===== src/rtl/ip2_dnn_capture_pkg.sv =====
// Shared IP2 test-mux types and constants used by the DNN-output capture state machine.
// Period lengths of zero are treated as one by the helper below.
package cms_pix28_package;

   typedef enum logic [2:0] {
      IDLE_IP2_DC       = 3'd0,
      DELAY_TEST_IP2_DC = 3'd1,
      RESET_NOT_IP2_DC  = 3'd2,
      ACQUIRE_IP2_DC    = 3'd3,
      DONE_IP2_DC       = 3'd4
   } state_t_sm_ip2_dnn_capture;

   localparam logic CAPTURE_MODE_FIRST = 1'b0;
   localparam logic CAPTURE_MODE_LAST  = 1'b1;

   function automatic logic [3:0] periods_min1(input logic [3:0] periods);
      return (periods == 4'd0) ? 4'd1 : periods;
   endfunction

endpackage


===== src/rtl/ip2_capture_shreg.sv =====
// Single-channel capture shift register: newest sample enters at the LSB.
// Synchronous clear has priority over shifting.
module ip2_capture_shreg
   import cms_pix28_package::*;
#(
   parameter int DEPTH = 48
) (
   input  logic             clk,
   input  logic             reset_not,
   input  logic             clr,
   input  logic             shift_en,
   input  logic             din,
   output logic [DEPTH-1:0] dout
);

   logic [DEPTH-1:0] shreg_r;

   // Capture register: clear on test start, otherwise shift when enabled
   always_ff @(posedge clk or negedge reset_not) begin
      if (!reset_not) begin
         shreg_r <= '0;
      end else if (clr) begin
         shreg_r <= '0;
      end else if (shift_en) begin
         shreg_r <= {shreg_r[DEPTH-2:0], din};
      end else begin
         shreg_r <= shreg_r;
      end
   end

   assign dout = shreg_r;

endmodule


===== src/rtl/ip2_dnn_capture.sv =====
// IP2 DNN-output capture state machine: sequences DUT reset and trigger pulses
// phase-locked to clk_counter and records N_CH DNN output bits per clock.
module ip2_dnn_capture
   import cms_pix28_package::*;
#(
   parameter int N_CH  = 2,
   parameter int DEPTH = 48,
   parameter int CNT_W = 6
) (
   input  logic                      clk,
   input  logic                      reset_not,
   input  logic                      enable,
   input  logic [CNT_W-1:0]          clk_counter,
   input  logic [CNT_W-1:0]          test_delay,
   input  logic [CNT_W-1:0]          test_trig_out_phase,
   input  logic                      test_mask_reset_not,
   input  logic                      test_start_re,
   input  logic [3:0]                acq_periods,
   input  logic [3:0]                trig_periods,
   input  logic                      capture_mode,
   input  logic [N_CH-1:0]           dnn_in,
   output state_t_sm_ip2_dnn_capture state,
   output logic                      o_reset_not,
   output logic                      o_vin_test_trig_out,
   output logic                      o_status_done,
   output logic                      o_status_overflow,
   output logic [7:0]                o_sample_cnt,
   output logic [N_CH*DEPTH-1:0]     o_dnn_capture
);

   localparam logic [7:0] DEPTH_CNT = 8'(DEPTH);

   state_t_sm_ip2_dnn_capture state_r, state_nxt_s;
   logic [3:0] period_r, period_nxt_s;
   logic [3:0] acq_len_r, trig_req_s, trig_len_s;
   logic       mode_r;
   logic       reset_not_r, reset_not_nxt_s;
   logic       trig_r, trig_nxt_s;
   logic       done_r, overflow_r;
   logic [7:0] sample_cnt_r;
   logic       match_s, trig_phase_s, start_s, active_s, enter_done_s, shift_en_s;

   assign match_s      = (clk_counter == test_delay);
   assign trig_phase_s = (clk_counter == test_trig_out_phase);
   assign start_s      = enable && (state_r == IDLE_IP2_DC) && test_start_re;
   assign active_s     = enable && ((state_r == DELAY_TEST_IP2_DC) ||
                                    (state_r == RESET_NOT_IP2_DC)  ||
                                    (state_r == ACQUIRE_IP2_DC));
   assign enter_done_s = enable && (state_r == ACQUIRE_IP2_DC) && (state_nxt_s == DONE_IP2_DC);
   assign trig_req_s   = periods_min1(trig_periods);
   assign trig_len_s   = (trig_req_s > acq_len_r) ? acq_len_r : trig_req_s;
   // First-mode capture freezes once the register is full
   assign shift_en_s   = active_s && ((mode_r == CAPTURE_MODE_LAST) || (sample_cnt_r < DEPTH_CNT));

   // Next-state, period counter, DUT reset and trigger decode
   always_comb begin
      state_nxt_s     = state_r;
      period_nxt_s    = period_r;
      reset_not_nxt_s = 1'b1;
      trig_nxt_s      = trig_r;
      if (!enable) begin
         state_nxt_s = IDLE_IP2_DC;
         trig_nxt_s  = 1'b0;
      end else begin
         case (state_r)
            IDLE_IP2_DC: begin
               if (test_start_re) begin
                  state_nxt_s  = DELAY_TEST_IP2_DC;
                  period_nxt_s = 4'd0;
               end else begin
                  state_nxt_s = IDLE_IP2_DC;
               end
            end
            DELAY_TEST_IP2_DC: begin
               if (match_s) begin
                  state_nxt_s     = RESET_NOT_IP2_DC;
                  reset_not_nxt_s = test_mask_reset_not;
               end else begin
                  state_nxt_s = DELAY_TEST_IP2_DC;
               end
            end
            RESET_NOT_IP2_DC: begin
               if (match_s) begin
                  state_nxt_s     = ACQUIRE_IP2_DC;
                  reset_not_nxt_s = 1'b1;
               end else begin
                  reset_not_nxt_s = reset_not_r;
               end
            end
            ACQUIRE_IP2_DC: begin
               if (trig_phase_s && (period_r == 4'd0)) begin
                  trig_nxt_s = 1'b1;
               end else if (trig_phase_s && (period_r == trig_len_s)) begin
                  trig_nxt_s = 1'b0;
               end else begin
                  trig_nxt_s = trig_r;
               end
               // The final period boundary ends acquisition and drops a still-high trigger
               if (match_s && (period_r == (acq_len_r - 4'd1))) begin
                  state_nxt_s = DONE_IP2_DC;
                  trig_nxt_s  = 1'b0;
               end else if (match_s) begin
                  period_nxt_s = period_r + 4'd1;
               end else begin
                  period_nxt_s = period_r;
               end
            end
            DONE_IP2_DC: begin
               state_nxt_s = IDLE_IP2_DC;
            end
            default: begin
               state_nxt_s = IDLE_IP2_DC;
               trig_nxt_s  = 1'b0;
            end
         endcase
      end
   end

   // State, period counter and DUT-facing pulse registers
   always_ff @(posedge clk or negedge reset_not) begin
      if (!reset_not) begin
         state_r     <= IDLE_IP2_DC;
         period_r    <= 4'd0;
         reset_not_r <= 1'b1;
         trig_r      <= 1'b0;
      end else begin
         state_r     <= state_nxt_s;
         period_r    <= period_nxt_s;
         reset_not_r <= reset_not_nxt_s;
         trig_r      <= trig_nxt_s;
      end
   end

   // Test configuration latch, sample counter and status flags
   always_ff @(posedge clk or negedge reset_not) begin
      if (!reset_not) begin
         acq_len_r    <= 4'd1;
         mode_r       <= CAPTURE_MODE_FIRST;
         sample_cnt_r <= 8'd0;
         done_r       <= 1'b0;
         overflow_r   <= 1'b0;
      end else if (start_s) begin
         acq_len_r    <= periods_min1(acq_periods);
         mode_r       <= capture_mode;
         sample_cnt_r <= 8'd0;
         done_r       <= 1'b0;
         overflow_r   <= 1'b0;
      end else begin
         if (active_s && (sample_cnt_r != 8'hFF)) begin
            sample_cnt_r <= sample_cnt_r + 8'd1;
         end else begin
            sample_cnt_r <= sample_cnt_r;
         end
         if (active_s && (mode_r == CAPTURE_MODE_FIRST) && (sample_cnt_r >= DEPTH_CNT)) begin
            overflow_r <= 1'b1;
         end else begin
            overflow_r <= overflow_r;
         end
         if (enter_done_s) begin
            done_r <= 1'b1;
         end else begin
            done_r <= done_r;
         end
      end
   end

   for (genvar c = 0; c < N_CH; c++) begin : g_ch
      ip2_capture_shreg #(.DEPTH(DEPTH)) u_shreg (
         .clk       (clk),
         .reset_not (reset_not),
         .clr       (start_s),
         .shift_en  (shift_en_s),
         .din       (dnn_in[c]),
         .dout      (o_dnn_capture[c*DEPTH +: DEPTH])
      );
   end

   assign state               = state_r;
   assign o_reset_not         = reset_not_r;
   assign o_vin_test_trig_out = trig_r;
   assign o_status_done       = done_r;
   assign o_status_overflow   = overflow_r;
   assign o_sample_cnt        = sample_cnt_r;

endmodule

===== config.mk =====
export PLATFORM = ihp-sg13g2
export DESIGN_NAME = ip2_dnn_capture
export DESIGN_NICKNAME = d
export VERILOG_FILES = /design/src/rtl/ip2_dnn_capture_pkg.sv /design/src/rtl/ip2_capture_shreg.sv /design/src/rtl/ip2_dnn_capture.sv
export SDC_FILE = /design/constraint.sdc
export NUM_CORES = 1
export LEC_CHECK = 0
export ABC_AREA = 0
export BUFFER_PORTS_ARGS = -buffer_cell sg13g2_buf_2
export CAP_MARGIN = 5
export CORE_UTILIZATION = 45
export DETAILED_ROUTE_END_ITERATION = 12
export GPL_TIMING_DRIVEN = 0
export PLACE_DENSITY = 0.66
export SLEW_MARGIN = 15
export SYNTH_ARGS = -nofsm -noshare
export SYNTH_HDL_FRONTEND = slang
export SYNTH_HIERARCHICAL = 1
export SYNTH_SLANG_ARGS = --single-unit

===== constraint.sdc =====
create_clock -name clk -period 2.5 [get_ports clk]
set_clock_uncertainty 0.05 [all_clocks]
set_input_delay 0.25 -clock clk [delete_from_list [all_inputs] [get_ports clk]]
set_output_delay 0.25 -clock clk [all_outputs]
set_load 0.03 [all_outputs]

==> results of run 1 <==
-- repair_timing --
action / CTS / global route
resized for setup: 0 / 0
endpoints found under the hold margin: 1 / 1
hold buffers: 1 / 1
-- Yosys cell counts (3+ instances only) --
cell,instances,area share (%)
and2_1,3,0.24
inv_1,14,0.66
xor2_1,20,2.5
a21oi_1,25,2.0
nand2_2,81,7.6
nor3_1,13,1.0
buf_4,11,1.4
nand3_1,9,0.71
or2_1,4,0.31
mux2_1,7,1.1
o21ai_1,11,0.87
nor2_1,27,1.7
nand4_1,8,0.76
nor2b_1,6,0.47
xnor2_1,4,0.50
a21o_1,4,0.44
nand2b_1,98,7.7
nand2_1,25,1.6
buf_8,3,0.61
buf_1,6,0.38
buf_2,4,0.31
dfrbpq_1,120,51
buf_16,12,4.7
a21oi_2,81,10
-- kinds of logic (layout without fill, tap and decap cells) --
family	Yosys count	count (layout)	share of synthesized area [%]
xor+xnor	24	24	3.02
compound gates	123	123	13.7
buf+inv	50	307	8.07
flops	120	120	51.0
simple gates	282	282	23.1
mux	7	7	1.10
-- flip-flops by register name, summed over array words and instances, names as in the netlist --
register / flops
state: 3
o_reset_not: 1
g_ch.u_shreg/dout: 96
o_vin_test_trig_out: 1
o_status_overflow: 1
mode_r: 1
o_sample_cnt: 8
o_status_done: 1
acq_len_r: 4
period_r: 4
-- worst max path at each step --
stage / startpoint / endpoint / cells after the start
final: state[1] / g_ch[0].u_shreg/dout[19] / 10
after global routing: state[1] / g_ch[0].u_shreg/dout[19] / 10
after CTS: state[1] / g_ch[0].u_shreg/dout[19] / 10
after detailed placement: enable / g_ch[0].u_shreg/dout[19] / 11
after global placement: reset_not / o_reset_not / 1
after floorplan: state[1] / g_ch[0].u_shreg/dout[15] / 7
-- worst reg2reg max path: stages (launching register included) --
cell,delay [ps]
dfrbpq_1,260
nor2_1,100
nand2b_1,220
nor2_1,340
buf_16,170
buf_16,70
buf_1,310
buf_16,170
buf_1,250
nand2_2,110
a21oi_2,70
-- routing by layer --
layer	share of wire, %	up-vias	track usage, %	wire, um
Metal1	-	2614	-	-
Metal2	54	2277	21.0	12800
Metal3	44	73	13.0	10400
Metal4	1.4	2	0	340
Metal5	0.0085	-	0	2
-- metrics by stage --
| stage | utilization (%) | instances |
|---|---|---|
| detailed placement | 53.5 | 804 |
| finish | 59.9 | 863 |
| global route | 59.9 | 863 |
| floorplan | - | 606 |
| CTS | 59.9 | 862 |
| global placement | 52.0 | 750 |
-- power by group --
| group | switching, mW | internal [mW] | total [mW] |
|---|---|---|---|
| Combinational | 0.193 | 0.181 | 0.374 |
| Clock | 0.748 | 1.90 | 2.65 |
| Sequential | 0.0352 | 2.66 | 2.69 |
| Total | 0.977 | 4.74 | 5.72 |
-- area by class of cell --
class                      count  area [um2]  area share [%]
multi-input combinational    436        4720            31.9
inverter                      14        76.2           0.515
timing repair buffer         200        1730            11.7
buffer                        36         855            5.77
clock inverter                 8        43.5           0.294
sequential                   120        5880            39.7
clock buffer                  49        1500            10.2
==> results_dict.tcl, run 1 <==
set metrics [dict create \
    status "finished with violations" \
    violations "max-fanout violations" \
    drt_iter0_markers 278 \
    viasPerCell 5.75 \
    reg2reg_to "g_ch[0].u_shreg/dout[19]" \
    cp.buffers_inverters 5 \
    rows 41 \
    max-slew-margin-rel_pct 84.8 \
    synth_seq_cells 120 \
    num_antenna_cells 0 \
    syn-num-nets 640 \
    gr-usage-all-layers_pct 8.28 \
    layout_setup_ws_ps 263 \
    reg2reg_setup_slack_ps 260 \
    clock-root-buffer "buf_8" \
    end_kind "register" \
    min_to "mode_r" \
    vias 4966 \
    startpoint_type "register" \
    cp_common_cell "buf_16" \
    tns_ps 0 \
    nets 891 \
    post-cts-setup-buffers 0 \
    hold_viol 0 \
    clkLatencyLatePin_ps 360 \
    cts_tree "done" \
    die_w_um 195 \
    min_path_type "in2reg" \
    ant_nets 0 \
    netlist_instances 606 \
    fillers 1277 \
    worstPathRequired_ps 2680 \
    avgSynthCellArea_um2 19.0 \
    wire_per_inst_um 27.3 \
    drt_first_pass_iters 4 \
    grt_pass1_vias 5275 \
    synth_cell_types 31 \
    place_hpwl_mm 17.9 \
    clk_pin_slew_ps 20 \
    yosysSeqAreaShare_pct 51.0 \
    tap_cells 0 \
    drc_errors 0 \
    ys.flop_type "dfrbpq_1" \
    max-clock-path-buffers 3 \
    power_mw 5.72 \
    yosysWarnings 5 \
    core_mm2 0.0247 \
    fin_hold_ws_ps 35.1 \
    grt_max_degree 17 \
    grt_pass1_wl_mm 36.8 \
    syn_area_mm2 0.0115 \
    reg2regPathDepth 10 \
    post_dp_cell_area_mm2 0.0132 \
    hold_start "capture_mode" \
    dieHeight_um 195 \
    critical_path.slowest_cell "nor2_1" \
    drive_above_1_share_pct 44.7 \
    final_cell_mix "buf_2 (148), dfrbpq_1 (120), nand2b_1 (98)" \
    fin_area_mm2 0.0148 \
    hold_depth 2 \
    die_area_mm2 0.0380 \
    cpLargestDelayFamily "buffers and inverters" \
    ir_drop_mv 3.19 \
    cts.sinks 120 \
    fin_crit_sh_pct 89.5 \
    gp_congestion 0.544 \
    area_delta_synth_final_pct 28.4 \
    dp_slack_ps 146 \
    leakagePower_nw 742 \
    io_buffers 144 \
    grt_overflow 0 \
    antenna_found_initial 0 \
    reg2reg_from "state[1]" \
    start_util_pct 46.7 \
    arrival_ps 2420 \
    timing.fmax_mhz 447 \
    tightest_slew_ps 382 \
    drv_cap 0 \
    rsz0062_at_grt "no" \
    critPathMaxFanout 8 \
    criticalPathCategory "reg2reg" \
    slew_viol_final 0 \
    htree_levels 5 \
    layout_commonest_cell "buf_2" \
    wl_mm 23.5 \
    min_period_ps 2240 \
    powerDensity_mw_per_mm2 386 \
    setup_viol 0 \
    cp_cell_sequence "nor2_1 -> nand2b_1 -> nor2_1 -> buf_16 -> buf_16 -> buf_1 -> buf_16 -> buf_1 -> nand2_2 -> a21oi_2" \
    cts_buffers 49 \
    pin_count 145 \
    cp_slowest_stage_delay_ps 340 \
    drv_fanout 1 \
]
No activity file was read; power rests on OpenSTA's default activity.
==> run 2: changes to the inputs <==
- PLACE_DENSITY: 0.66 -> default
- PLACE_DENSITY_LB_ADDON: default -> 0.05
==> results_dict.tcl, run 2 (synthesis gave the netlist of run 1 again) <==
set metrics [dict create \
    rows 41 \
    die_area_mm2 0.0380 \
    layout_setup_ws_ps 312 \
    largest_register_ff_count 96 \
    drv_fanout 1 \
    cts.sinks 120 \
    rsz0062_at_grt "no" \
    arrival_ps 2370 \
    drt_iter0_markers 265 \
    cts_tree "done" \
    grt_pass1_vias 5204 \
    reg2reg_to "g_ch[1].u_shreg/dout[13]" \
    setup_viol 0 \
    final_cell_mix "buf_2 (148), dfrbpq_1 (120), nand2b_1 (98)" \
    pin_count 145 \
    critPathMaxFanout 8 \
    timing.fmax_mhz 457 \
    drv_cap 0 \
    reg2reg_setup_slack_ps 310 \
    grt_max_degree 17 \
    slew_viol_final 0 \
    end_kind "register" \
    power_mw 5.71 \
    ant_nets 0 \
    finalNonFillerCells 863 \
    min_path_type "in2reg" \
    grt_overflow 0 \
    leakagePower_nw 740 \
    critical_path.slowest_cell "nor2_1" \
    htree_levels 5 \
    cp_slowest_stage_delay_ps 330 \
    fin_crit_sh_pct 87.5 \
    cp.buffers_inverters 5 \
    worstPathRequired_ps 2680 \
    metal3WireLength_mm 9.90 \
    nets 891 \
    reg2regPathDepth 10 \
    area_delta_synth_final_pct 28.4 \
    drc_errors 0 \
    reg2reg_from "state[1]" \
    cts_buffers 49 \
    fin_area_mm2 0.0148 \
    clkLatencyLatePin_ps 360 \
    placed_cells 804 \
    cp.depth 10 \
    gp_congestion 0.542 \
    tap_cells 0 \
    max-slew-margin-rel_pct 84.5 \
    vias 4870 \
    hold_viol 0 \
    tightest_slew_ps 388 \
    layout_commonest_cell "buf_2" \
    violations "max-fanout violations" \
    status "finished with violations" \
    post_dp_cell_area_mm2 0.0132 \
    wl_mm 23.0 \
    die_w_um 195 \
    criticalPathCategory "reg2reg" \
    fillers 1285 \
    wire_per_inst_um 26.6 \
    cp-endpoint "g_ch[1].u_shreg/dout[13]" \
    ir_drop_mv 3.74 \
    grt_pass1_wl_mm 35.6 \
    post-cts-setup-buffers 0 \
    crit_start "state[1]" \
    core_mm2 0.0247 \
    multiInputGateArea_mm2 0.00472 \
    io_buffers 144 \
    gr-usage-all-layers_pct 8.07 \
    fin_util_pct 59.9 \
    powerDensity_mw_per_mm2 386 \
    dp_slack_ps 200 \
    antenna_found_initial 0 \
    dieHeight_um 195 \
    max-clock-path-buffers 3 \
    cp_cell_sequence "nor2_1 -> nand2b_1 -> nor2_1 -> buf_16 -> buf_16 -> buf_1 -> buf_16 -> buf_1 -> nand2_2 -> a21oi_2" \
    num_antenna_cells 0 \
    start_util_pct 46.7 \
    seq_area_mm2 0.00588 \
    drive_above_1_share_pct 44.7 \
    route.metal4.wl_um 180 \
    drt_first_pass_iters 4 \
    cpLargestDelayFamily "buffers and inverters" \
    wl_metal2_mm 12.9 \
    place_hpwl_mm 17.6 \
    tns_ps 0 \
    min_period_ps 2190 \
    clk_pin_slew_ps 20 \
    fin_hold_ws_ps 27.5 \
    cp_common_cell "buf_16" \
    startpoint_type "register" \
    viasPerCell 5.64 \
    clock-root-buffer "buf_8" \
]
## run 2: cell counts in the layout (fill, tap and decap cells not counted)
Identical to the previous run, type by type.
## run 2: final cells by class
type	instances	share of cell area (%)
clock buffer	49	10.2
inverter	14	0.515
multi-input combinational	436	31.9
clock inverter	8	0.294
sequential	120	39.7
buffer	36	5.77
timing repair buffer	200	11.7
## run 2: worst register-to-register path, stage by stage (launching register included)
cell	delay [ps]
dfrbpq_1	250
nor2_1	100
nand2b_1	200
nor2_1	330
buf_16	170
buf_16	70
buf_1	310
buf_16	170
buf_1	240
nand2_2	100
a21oi_2	70
## run 2: repair_timing
item / in CTS / in global routing
hold endpoints to repair: 2 / 0
gates resized for setup: 0 / 0
hold buffers: 2 / 0
setup endpoints to repair: 0 / 0
## run 2: worst min-delay path by stage
stage / startpoint / end / cells after the start
2_1_floorplan: o_reset_not / o_reset_not / 2
3_3_place_gp: o_status_overflow / o_status_overflow / 2
3_5_place_dp: o_status_overflow / o_status_overflow / 2
4_1_cts: capture_mode / mode_r / 2
5_1_grt: capture_mode / mode_r / 2
6_report: capture_mode / mode_r / 2
## run 2: routing by layer
metal,track usage [%],part of all wire [%]
Metal5,0,0
Metal4,0,0.78
Metal3,12.3,43
Metal2,20.9,56
## run 2: power breakdown
part / switching (mW) / internal [mW] / total [mW]
logic: 0.193 / 0.181 / 0.374
clock network: 0.741 / 1.90 / 2.64
registers: 0.0343 / 2.66 / 2.69
total: 0.968 / 4.74 / 5.71
==> run 3: changes to the inputs <==
- RECOVER_POWER: default -> 100
==> results_dict.tcl, run 3 (synthesis gave the netlist of run 1 again) <==
set metrics [dict create \
    cp.buffers_inverters 5 \
    dieHeight_um 195 \
    grt_pass1_wl_mm 35.6 \
    reg2reg_setup_slack_ps 320 \
    fin_util_pct 57.0 \
    final_cell_mix "buf_1 (180), dfrbpq_1 (120), nand2b_1 (98)" \
    switching_share_pct 16.9 \
    rows 41 \
    cts_resized 0 \
    intPower_mw 4.71 \
    post-cts-setup-buffers 0 \
    clock-root-buffer "buf_8" \
    wire_per_inst_um 26.5 \
    post_dp_cell_area_mm2 0.0132 \
    criticalPathCategory "reg2reg" \
    max-clock-path-buffers 3 \
    violations "max-fanout violations" \
    hold_viol 0 \
    critical_path.slowest_cell "dlygate4sd3_1" \
    critPathMaxFanout 8 \
    die_area_mm2 0.0380 \
    die_w_um 195 \
    layout_commonest_cell "buf_1" \
    max-slew-margin-rel_pct 86.9 \
    antenna_found_initial 0 \
    metal3WireLength_mm 9.91 \
    end_kind "register" \
    tap_cells 0 \
    wl_mm 22.9 \
    tightest_slew_ps 329 \
    timing.fmax_mhz 458 \
    drv_cap 0 \
    p_switching_mw 0.957 \
    min_path_type "in2reg" \
    fin_area_mm2 0.0141 \
    pin_count 145 \
    drt_iter0_markers 256 \
    rsz0062_at_grt "no" \
    io_buffers 144 \
    cp_slowest_stage_delay_ps 470 \
    htree_levels 5 \
    tns_ps 0 \
    p_seq_share_pct 47.5 \
    setup_viol 0 \
    fin_crit_sh_pct 87.4 \
    nets 891 \
    drc_errors 0 \
    vias 4912 \
    drv_fanout 1 \
    holdBufCountCts 2 \
    reg2regPathDepth 10 \
    fillers 1396 \
    cpLargestDelayFamily "buffers and inverters" \
    cts_tree "done" \
    cts.sinks 120 \
    ant_nets 0 \
    route.metal4.wl_um 179 \
    leakagePower_nw 749 \
    worstPathRequired_ps 2680 \
    dp_slack_ps 200 \
    status "finished with violations" \
    clkLatencyLatePin_ps 360 \
    place_hpwl_mm 17.6 \
    hold_depth 2 \
    area_delta_synth_final_pct 22.2 \
    clk_pin_slew_ps 20 \
    cp.depth 10 \
    wl_metal2_mm 12.8 \
    drive_above_1_share_pct 23.1 \
    num_antenna_cells 0 \
    min_period_ps 2180 \
    core_mm2 0.0247 \
    layout_setup_ws_ps 315 \
    p_comb_share_pct 5.9 \
    cts_buffers 49 \
    ir_drop_mv 4.04 \
    cp_cell_sequence "nor2_1 -> nand2b_1 -> nor2_1 -> buf_16 -> buf_16 -> buf_1 -> dlygate4sd3_1 -> buf_1 -> nand2_1 -> a21oi_2" \
    gr-usage-all-layers_pct 8.07 \
    gp_congestion 0.542 \
    largest_register_ff_count 96 \
    grt_overflow 0 \
    p_clk_share_pct 46.6 \
    start_util_pct 46.7 \
    viasPerCell 5.69 \
    arrival_ps 2370 \
    slew_viol_final 0 \
    startpoint_type "register" \
    powerDensity_mw_per_mm2 403 \
    grt_max_degree 17 \
    grt_pass1_vias 5204 \
    drt_first_pass_iters 4 \
]
## run 3: cell count changes in the layout (fill, tap and decap cells not counted)
| cell | before | now |
|---|---|---|
| buf_1 | 60 | 180 |
| buf_2 | 148 | 35 |
| nand2_1 | 25 | 71 |
| nand2_2 | 81 | 35 |
| a21oi_1 | 25 | 41 |
| a21oi_2 | 81 | 65 |
| buf_16 | 28 | 22 |
| buf_4 | 11 | 8 |
| dlygate4sd2_1 | 0 | 3 |
| buf_8 | 36 | 34 |
| dlygate4sd3_1 | 2 | 3 |
| nor4_1 | 2 | 3 |
| nor4_2 | 1 | 0 |
## run 3: per-layer routing
metal / vias to the layer above / global-route usage, % / part of all wire [%]
Metal3: 37 / 12.3 / 43
Metal2: 2259 / 20.9 / 56
Metal4: 0 / 0 / 0.78
Metal1: 2616 / - / -
Metal5: - / 0 / 0
## run 3: worst paths after layout
path / from / endpoint
setup / recovery: state[1] / g_ch[1].u_shreg/dout[13]
hold / removal: capture_mode / mode_r
setup reg to reg: state[1] / g_ch[1].u_shreg/dout[13]
hold reg to reg: o_status_overflow / o_status_overflow
max in group asynchronous: reset_not / period_r[2]
min in group asynchronous: reset_not / g_ch[1].u_shreg/dout[42]
## run 3: power by group through the flow
stage / clock (mW) / combinational (mW) / sequential (mW)
2_1_floorplan: 0 / 0.218 / 2.73
3_3_place_gp: 0 / 0.347 / 2.72
3_5_place_dp: 0 / 0.375 / 2.71
4_1_cts: 2.68 / 0.378 / 2.69
5_1_grt: 2.78 / 0.365 / 2.70
6_report: 2.64 / 0.335 / 2.69
## run 3: layout make-up
class | count | area [um2] | area share (%)
clock inverters | 8 | 43.5 | 0.309
inverters | 14 | 76.2 | 0.541
multi-input cells | 436 | 4450 | 31.6
clock buffers | 49 | 1500 | 10.7
flip-flops and latches | 120 | 5880 | 41.7
repair buffers | 200 | 1530 | 10.8
plain buffers | 36 | 601 | 4.26
## run 3: per-stage QoR
step / hold WS [ps] / instances / power, mW
2_1_floorplan: 225 / 606 / 2.95
3_3_place_gp: 228 / 750 / 3.07
3_5_place_dp: 232 / 804 / 3.09
4_1_cts: 7.71 / 863 / 5.75
5_1_grt: 9.56 / 863 / 5.84
6_report: 26.6 / 863 / 5.67
